<file path="src/rtl/sqrt_rr_scheduler_if.sv">
// Requester-side handshake and shared response bus of the sqrt round-robin scheduler.
interface sqrt_rr_scheduler_if #(
    parameter int unsigned NUM_REQ = 4,
    parameter int unsigned BITSIZE = 16
);
    logic [NUM_REQ-1:0]         req_valid;
    logic [NUM_REQ*BITSIZE-1:0] req_data;
    logic [NUM_REQ-1:0]         req_ready;
    logic [NUM_REQ-1:0]         rsp_valid;
    logic [BITSIZE-1:0]         rsp_data;
    logic                       rsp_neg;

    // Requesters drive operands and sink results.
    modport master (
        output req_valid, req_data,
        input  req_ready, rsp_valid, rsp_data, rsp_neg
    );

    // Scheduler grants operands and returns results.
    modport slave (
        input  req_valid, req_data,
        output req_ready, rsp_valid, rsp_data, rsp_neg
    );
endinterface

</file>
<file path="src/rtl/sqrt_rr_scheduler.sv">
// Round-robin arbiter sharing one fixed-latency sqrt pipeline among NUM_REQ requesters.
// A shadow tag pipeline carries {valid, requester id, negative} alongside each operand
// so results are routed back on a shared bus with a one-hot strobe.
module sqrt_rr_scheduler #(
    parameter int unsigned BITSIZE  = 16,
    parameter int unsigned NUM_REQ  = 4,
    parameter int unsigned PIPE_LAT = 4,
    parameter int unsigned ID_W     = 2,
    parameter int unsigned CNT_W    = 3
) (
    input  logic                 clk,
    input  logic                 reset,
    input  logic                 en,
    sqrt_rr_scheduler_if.slave   bus,
    output logic [BITSIZE-1:0]   sq_data_in,
    input  logic [BITSIZE-1:0]   sq_data_out,
    output logic [CNT_W-1:0]     inflight,
    output logic                 idle
);

    typedef struct packed {
        logic            v;
        logic [ID_W-1:0] id;
        logic            neg;
    } tag_t;

    logic [ID_W-1:0]    ptr_q;
    logic [ID_W-1:0]    idx_c;
    logic [ID_W-1:0]    gnt_id_c;
    logic               gnt_any_c;
    logic [BITSIZE-1:0] gnt_data_c;
    logic               gnt_neg_c;

    // Tag stage k describes the operand that entered the datapath k edges ago;
    // the last stage lines up with sq_data_out.
    tag_t               tag_q [PIPE_LAT+1];
    tag_t               tail_c;

    logic [NUM_REQ-1:0] rsp_valid_q;
    logic [BITSIZE-1:0] rsp_data_q;
    logic               rsp_neg_q;

    // Search upward from the pointer for the first valid requester.
    always_comb begin
        gnt_any_c = 1'b0;
        gnt_id_c  = '0;
        idx_c     = '0;
        for (int unsigned k = 0; k < NUM_REQ; k++) begin
            idx_c = ID_W'((32'(ptr_q) + k) % NUM_REQ);
            if (en && !gnt_any_c && bus.req_valid[idx_c]) begin
                gnt_any_c = 1'b1;
                gnt_id_c  = idx_c;
            end
        end
    end

    // Select the granted operand; its MSB marks a negative input.
    always_comb begin
        gnt_data_c = '0;
        for (int unsigned k = 0; k < NUM_REQ; k++) begin
            if (gnt_id_c == ID_W'(k)) begin
                gnt_data_c = bus.req_data[k*BITSIZE +: BITSIZE];
            end
        end
    end

    assign gnt_neg_c     = gnt_data_c[BITSIZE-1];
    assign bus.req_ready = gnt_any_c ? (NUM_REQ'(1) << gnt_id_c) : '0;
    assign tail_c        = tag_q[PIPE_LAT];

    // Issue the accepted operand (negatives as zero) and advance the pointer past the winner.
    always_ff @(posedge clk or posedge reset) begin
        if (reset) begin
            ptr_q      <= '0;
            sq_data_in <= '0;
        end else begin
            sq_data_in <= (gnt_any_c && !gnt_neg_c) ? gnt_data_c : '0;
            if (gnt_any_c) begin
                ptr_q <= (gnt_id_c == ID_W'(NUM_REQ - 1)) ? '0 : gnt_id_c + ID_W'(1);
            end
        end
    end

    // Shadow tag pipeline; shifts every edge, no stall.
    always_ff @(posedge clk or posedge reset) begin
        if (reset) begin
            for (int unsigned k = 0; k <= PIPE_LAT; k++) begin
                tag_q[k] <= '0;
            end
        end else begin
            tag_q[0] <= '{v: gnt_any_c, id: gnt_id_c, neg: gnt_any_c & gnt_neg_c};
            for (int unsigned k = 1; k <= PIPE_LAT; k++) begin
                tag_q[k] <= tag_q[k-1];
            end
        end
    end

    // Register the result onto the shared response bus; zero when nothing returns.
    always_ff @(posedge clk or posedge reset) begin
        if (reset) begin
            rsp_valid_q <= '0;
            rsp_data_q  <= '0;
            rsp_neg_q   <= 1'b0;
        end else begin
            rsp_valid_q <= tail_c.v ? (NUM_REQ'(1) << tail_c.id) : '0;
            rsp_data_q  <= (tail_c.v && !tail_c.neg) ? sq_data_out : '0;
            rsp_neg_q   <= tail_c.v & tail_c.neg;
        end
    end

    assign bus.rsp_valid = rsp_valid_q;
    assign bus.rsp_data  = rsp_data_q;
    assign bus.rsp_neg   = rsp_neg_q;

    // Count operands accepted but not yet returned.
    always_ff @(posedge clk or posedge reset) begin
        if (reset) begin
            inflight <= '0;
        end else begin
            case ({gnt_any_c, tail_c.v})
                2'b10:   inflight <= inflight + CNT_W'(1);
                2'b01:   inflight <= inflight - CNT_W'(1);
                default: inflight <= inflight;
            endcase
        end
    end

    assign idle = (inflight == '0) && (bus.req_valid == '0);

endmodule

</file>
<file path="src/flat_wrapper.sv">
// flat-port wrapper written by rule: the top's interface ports become plain ports
module sqrt_rr_scheduler_flat 
#(
    parameter int unsigned BITSIZE  = 16,
    parameter int unsigned NUM_REQ  = 4,
    parameter int unsigned PIPE_LAT = 4,
    parameter int unsigned ID_W     = 2,
    parameter int unsigned CNT_W    = 3
)
  (clk, reset, en, sq_data_in, sq_data_out, inflight, idle, bus_req_valid, bus_req_data, bus_req_ready, bus_rsp_valid, bus_rsp_data, bus_rsp_neg);
  sqrt_rr_scheduler_if #(.NUM_REQ(NUM_REQ), .BITSIZE(BITSIZE)) bus_i ();
  input  logic clk;
  input  logic reset;
  input  logic en;
  output logic [BITSIZE-1:0] sq_data_in;
  input  logic [BITSIZE-1:0] sq_data_out;
  output logic [CNT_W-1:0] inflight;
  output logic idle;
  input wire logic [$bits(bus_i.req_valid)-1:0] bus_req_valid;
  input wire logic [$bits(bus_i.req_data)-1:0] bus_req_data;
  output wire logic [$bits(bus_i.req_ready)-1:0] bus_req_ready;
  output wire logic [$bits(bus_i.rsp_valid)-1:0] bus_rsp_valid;
  output wire logic [$bits(bus_i.rsp_data)-1:0] bus_rsp_data;
  output wire logic [$bits(bus_i.rsp_neg)-1:0] bus_rsp_neg;
  assign bus_i.req_valid = bus_req_valid;
  assign bus_i.req_data = bus_req_data;
  assign bus_req_ready = bus_i.req_ready;
  assign bus_rsp_valid = bus_i.rsp_valid;
  assign bus_rsp_data = bus_i.rsp_data;
  assign bus_rsp_neg = bus_i.rsp_neg;
  sqrt_rr_scheduler #(.BITSIZE(BITSIZE), .NUM_REQ(NUM_REQ), .PIPE_LAT(PIPE_LAT), .ID_W(ID_W), .CNT_W(CNT_W)) u_core (.clk(clk), .reset(reset), .en(en), .bus(bus_i), .sq_data_in(sq_data_in), .sq_data_out(sq_data_out), .inflight(inflight), .idle(idle));
endmodule
</file>
<file path="config.mk">
export PLATFORM = asap7
export DESIGN_NAME = sqrt_rr_scheduler_flat
export DESIGN_NICKNAME = d
export VERILOG_FILES = /design/src/rtl/sqrt_rr_scheduler_if.sv /design/src/rtl/sqrt_rr_scheduler.sv /design/src/flat_wrapper.sv
export SDC_FILE = /design/constraint.sdc
export NUM_CORES = 1
export LEC_CHECK = 0
export BUFFER_PORTS_ARGS = -buffer_cell BUFx4_ASAP7_75t_R
export CELL_PAD_IN_SITES_DETAIL_PLACEMENT = 0
export CELL_PAD_IN_SITES_GLOBAL_PLACEMENT = 2
export CORE_ASPECT_RATIO = 2
export CORE_MARGIN = 0.5
export CORE_UTILIZATION = 30
export CORNER = WC
export CTS_CLUSTER_SIZE = 10
export DETAILED_ROUTE_END_ITERATION = 10
export GPL_ROUTABILITY_DRIVEN = 0
export PLACE_DENSITY = 0.76
export SLEW_MARGIN = 20
export SYNTH_ARGS = -nofsm -noshare
export SYNTH_HDL_FRONTEND = slang
export SYNTH_SLANG_ARGS = --single-unit
</file>
<file path="constraint.sdc">
# times in ps, capacitances in fF
create_clock -name clk -period 650 [get_ports clk]
set_input_delay 130 -clock clk [delete_from_list [all_inputs] [get_ports clk]]
set_output_delay 130 -clock clk [all_outputs]
set_load 1 [all_outputs]
</file>
==> impl_metrics.yaml <==
outcome:
  result_of_the_run: "finished with violations"
  violations: "negative setup slack"
floorplan:
  boundaryPins: 132
  die_area_um2: 194
  height_of_the_chip_um: 19.2
  floorplan.initialDensity_pct: 30.4
  floorplan.core_area_um2: 163
  die_w_um: 10.1
  row_count: 67
clock_tree:
  clock_path_buffers: 2
  htree_levels: 3
  worst_skew_pair.late_latency_ps: 91
  clk_pin_slew_ps: 36
  tritoncts_num_sinks: 61
  numCtsBuffers: 9
  cts_hold_repair.buffers: 0
  cts_root_buffer: "BUFx4_ASAP7_75t_R"
  tritoncts: "built"
sta:
  setup_slack_ps: -31.9
  final-hold-violation-count: 0
  hold-worst-slack_ps: 61.8
  timing.clock.skew_ps: 5.74
  unrepaired_setup_endpoints_after_global_routing: "yes"
  slew_limit_headroom_pct: 33.5
  fmax_mhz: 1470
  finalCritPeriodShare_pct: 105
  setup_viol: 4
  timing_worst_slew_pin_value_ps: 213
  final_period_minus_worst_setup_slack_ps: 682
  slew_violations: 0
pwr:
  total_power_mw: 0.592
  power.density_mw_per_mm2: 8140
  p_leak_nw: 750
  vdd.ir_drop.worst_mv: 2.96
synth:
  synth.cells.most_frequent: "INVx1_ASAP7_75t_R (70), DFFASRHQNx1_ASAP7_75t_R (61), AND4x1_ASAP7_75t_R (33), AND3x1_ASAP7_75t_R (23), AO21x1_ASAP7_75t_R (20)"
  post_synth_fa_ha_maj_area_fraction_pct: 0
  syn-cell-area_um2: 49.6
  synth_cells: 330
  synth_compound_area_share_pct: 23.8
  yosysWarnings: 1
  post_synth.cell_area_avg_um2: 0.150
  synth.most_common_cell: "INVx1_ASAP7_75t_R"
  main_combinational_cell_family_by_area_after_synthesis: "compound AO/OA/AOI/OAI gates"
  synth_area_leader_cell: "DFFASRHQNx1_ASAP7_75t_R"
  post_synth_num_cell_types: 32
  synthesized_area_fraction_occupied_by_and_or_nand_nor_cells_pct: 16.8
  synth_xor_area_share_pct: 1.94
  synth_top_flop_cell: "DFFASRHQNx1_ASAP7_75t_R"
  postSynthRegisterBits: 61
  synth-seq-area-share_pct: 46.6
  synth.top_cells.by_area: "DFFASRHQNx1_ASAP7_75t_R (47%), AO211x2_ASAP7_75t_R (7.1%), OA221x2_ASAP7_75t_R (7.1%), AND4x1_ASAP7_75t_R (6.8%), INVx1_ASAP7_75t_R (6.2%)"
  synth_top_area_share_pct: 46.6
  postSynth.asyncResetShare_pct: 100
placed_design:
  hpwl_um: 816
  placement.cell_area_um2: 68.8
  numPortBuffers: 130
worst_hold_path:
  worst_hold_path.num_cells: 1
  hold_path.class: "flip-flop to flip-flop"
setup_path:
  arrival_ps: 552
  worst_r2r_endpoint: "u_core.sq_data_in[8]"
  cp-end-kind: "primary output"
  regToRegSetupSlack_ps: 18
  startpoint_type: "flip-flop"
  worst_setup_path_startpoint: "u_core.ptr_q[1]"
  cp.required_ps: 520
  timing.critical_path.cells: "BUFx3, AND2x4, AO21x1, AO21x2, BUFx6f, OA31x2, OA211x2, AND2x4, BUFx6f"
  timing.reg2reg.worst_path_depth: 12
  cpMaxStageDelayCell: "DFFASRHQNx1_ASAP7_75t_R"
  timing.critical_path.slowest_cell_delay_ps: 119
  worst_r2r_startpoint: "u_core.ptr_q[1]"
  crit_fanout: 5
  setup.worst_path.class: "flip-flop to primary output"
  crit_end: "bus_req_ready[0]"
global_routing:
  pin_count_of_the_biggest_net_entering_global_routing: 51
  grt_first_pass_wirelength_um: 1750
  globalRouteTotalUtil_pct: 7.19
  grt.overflow.total: 0
  first_global_vias: 3668
finish:
  drive_above_1_share_pct: 45.9
  antenna_diode_count: 0
  final_core_utilization_pct: 44.6
  fin_area_um2: 72.7
  synthToLayoutAreaGrowth_pct: 46.5
  fin_nets: 625
  fill_cells: 876
drt:
  vias: 3815
  route.antenna.remaining_nets: 0
  detail_route.wl_per_cell_um: 1.69
  viasPerCell: 5.64
  drtIter0Drc: 57
  drt_pre_antenna_iters: 3
  route.detailed.drc: 0
  drt_wl_total_um: 1140
run:
  cap_violations: 0
[placed cells by master, fill, tap and decap left out, types with 4 or more instances in the layout]
master	n
BUFx3_ASAP7_75t_R	6
TIEHIx1_ASAP7_75t_R	61
XNOR2x2_ASAP7_75t_R	5
BUFx2_ASAP7_75t_R	19
DFFASRHQNx1_ASAP7_75t_R	61
AND2x2_ASAP7_75t_R	7
OA21x2_ASAP7_75t_R	4
OA221x2_ASAP7_75t_R	15
AO21x1_ASAP7_75t_R	20
AND3x1_ASAP7_75t_R	23
AND4x1_ASAP7_75t_R	33
AO211x2_ASAP7_75t_R	15
BUFx4_ASAP7_75t_R	136
AND2x4_ASAP7_75t_R	5
INVx3_ASAP7_75t_R	6
BUFx6f_ASAP7_75t_R	7
OA211x2_ASAP7_75t_R	11
OR4x1_ASAP7_75t_R	4
NAND2x1_ASAP7_75t_R	6
INVx1_ASAP7_75t_R	69
OR3x1_ASAP7_75t_R	5
[stage by stage]
stage | std cells | TNS [ps] | setup slack [ps]
2_1_floorplan | 390 | 0 | 7.32
3_3_place_gp | 644 | -151 | -10.5
3_5_place_dp | 644 | -174 | -11.9
4_1_cts | 670 | -124 | -34.5
5_1_grt | 677 | -178 | -48.8
6_report | 677 | -112 | -31.9
[how the worst min path moves through the flow]
stage	start	to
CTS	u_core.tag_q[6]	u_core.tag_q[2]
global placement	u_core.tag_q[11]	u_core.tag_q[7]
global route	reset	u_core.bus.rsp_data[4]
finish	u_core.tag_q[6]	u_core.tag_q[2]
detailed placement	u_core.tag_q[11]	u_core.tag_q[7]
floorplan	u_core.tag_q[4]	u_core.tag_q[0]
[registers in the layout, indices dropped and copies added (netlist names)]
| name | flops |
|---|---|
| u_core.bus.rsp_data | 16 |
| u_core.bus.rsp_neg | 1 |
| u_core.bus.rsp_valid | 4 |
| u_core.inflight | 3 |
| u_core.ptr_q | 2 |
| u_core.sq_data_in | 15 |
| u_core.tag_q | 20 |
[cell families after synthesis]
group / count (synthesis)
buf+inv: 98
simple gates: 88
compound gates: 75
flops: 61
xor+xnor: 6
other cells: 2
[area by class of cell]
| class | instances | area [µm²] | share of cell area, % |
|---|---|---|---|
| clock buffers | 9 | 0.919 | 1.26 |
| clock inverters | 7 | 0.612 | 0.842 |
| inverters | 73 | 3.32 | 4.57 |
| multi-input cells | 169 | 21.5 | 29.6 |
| flip-flops and latches | 61 | 23.1 | 31.8 |
| well taps | 134 | 3.91 | 5.37 |
| tie cells | 62 | 2.71 | 3.73 |
| repair buffers | 162 | 16.6 | 22.9 |
[where the power goes]
part / switching (mW) / leakage (nW) / internal [mW]
Sequential: 0.0173 / 135 / 0.132
Combinational: 0.169 / 591 / 0.213
Clock: 0.0358 / 24.8 / 0.0240
Total: 0.223 / 750 / 0.369
[what timing repair did]
| item | CTS | global route |
|---|---|---|
| resized for setup | 18 | 2 |
| endpoints found under the setup margin | 4 | 20 |
| cloned | 0 | 2 |
| pin swaps | 9 | 9 |
| setup buffers | 10 | 4 |
[metal layers]
metal,up-vias,routed length [µm],track usage (%)
M1,1485,-,-
M2,2081,420,15.7
M3,187,572,14.6
M4,62,96,2.39
M5,0,52,2.57
M6,0,0,0
M7,-,0,0
[critical path, delay by kind of cell, from the launching register on]
kind                   cells  cell delay (ps)
AOI/OAI and AO/OA          4              178
buffers and inverters      3              101
DFF                        1              119
and+or+nand+nor            2               62
Note: power is estimated with default switching activity, not from simulation.
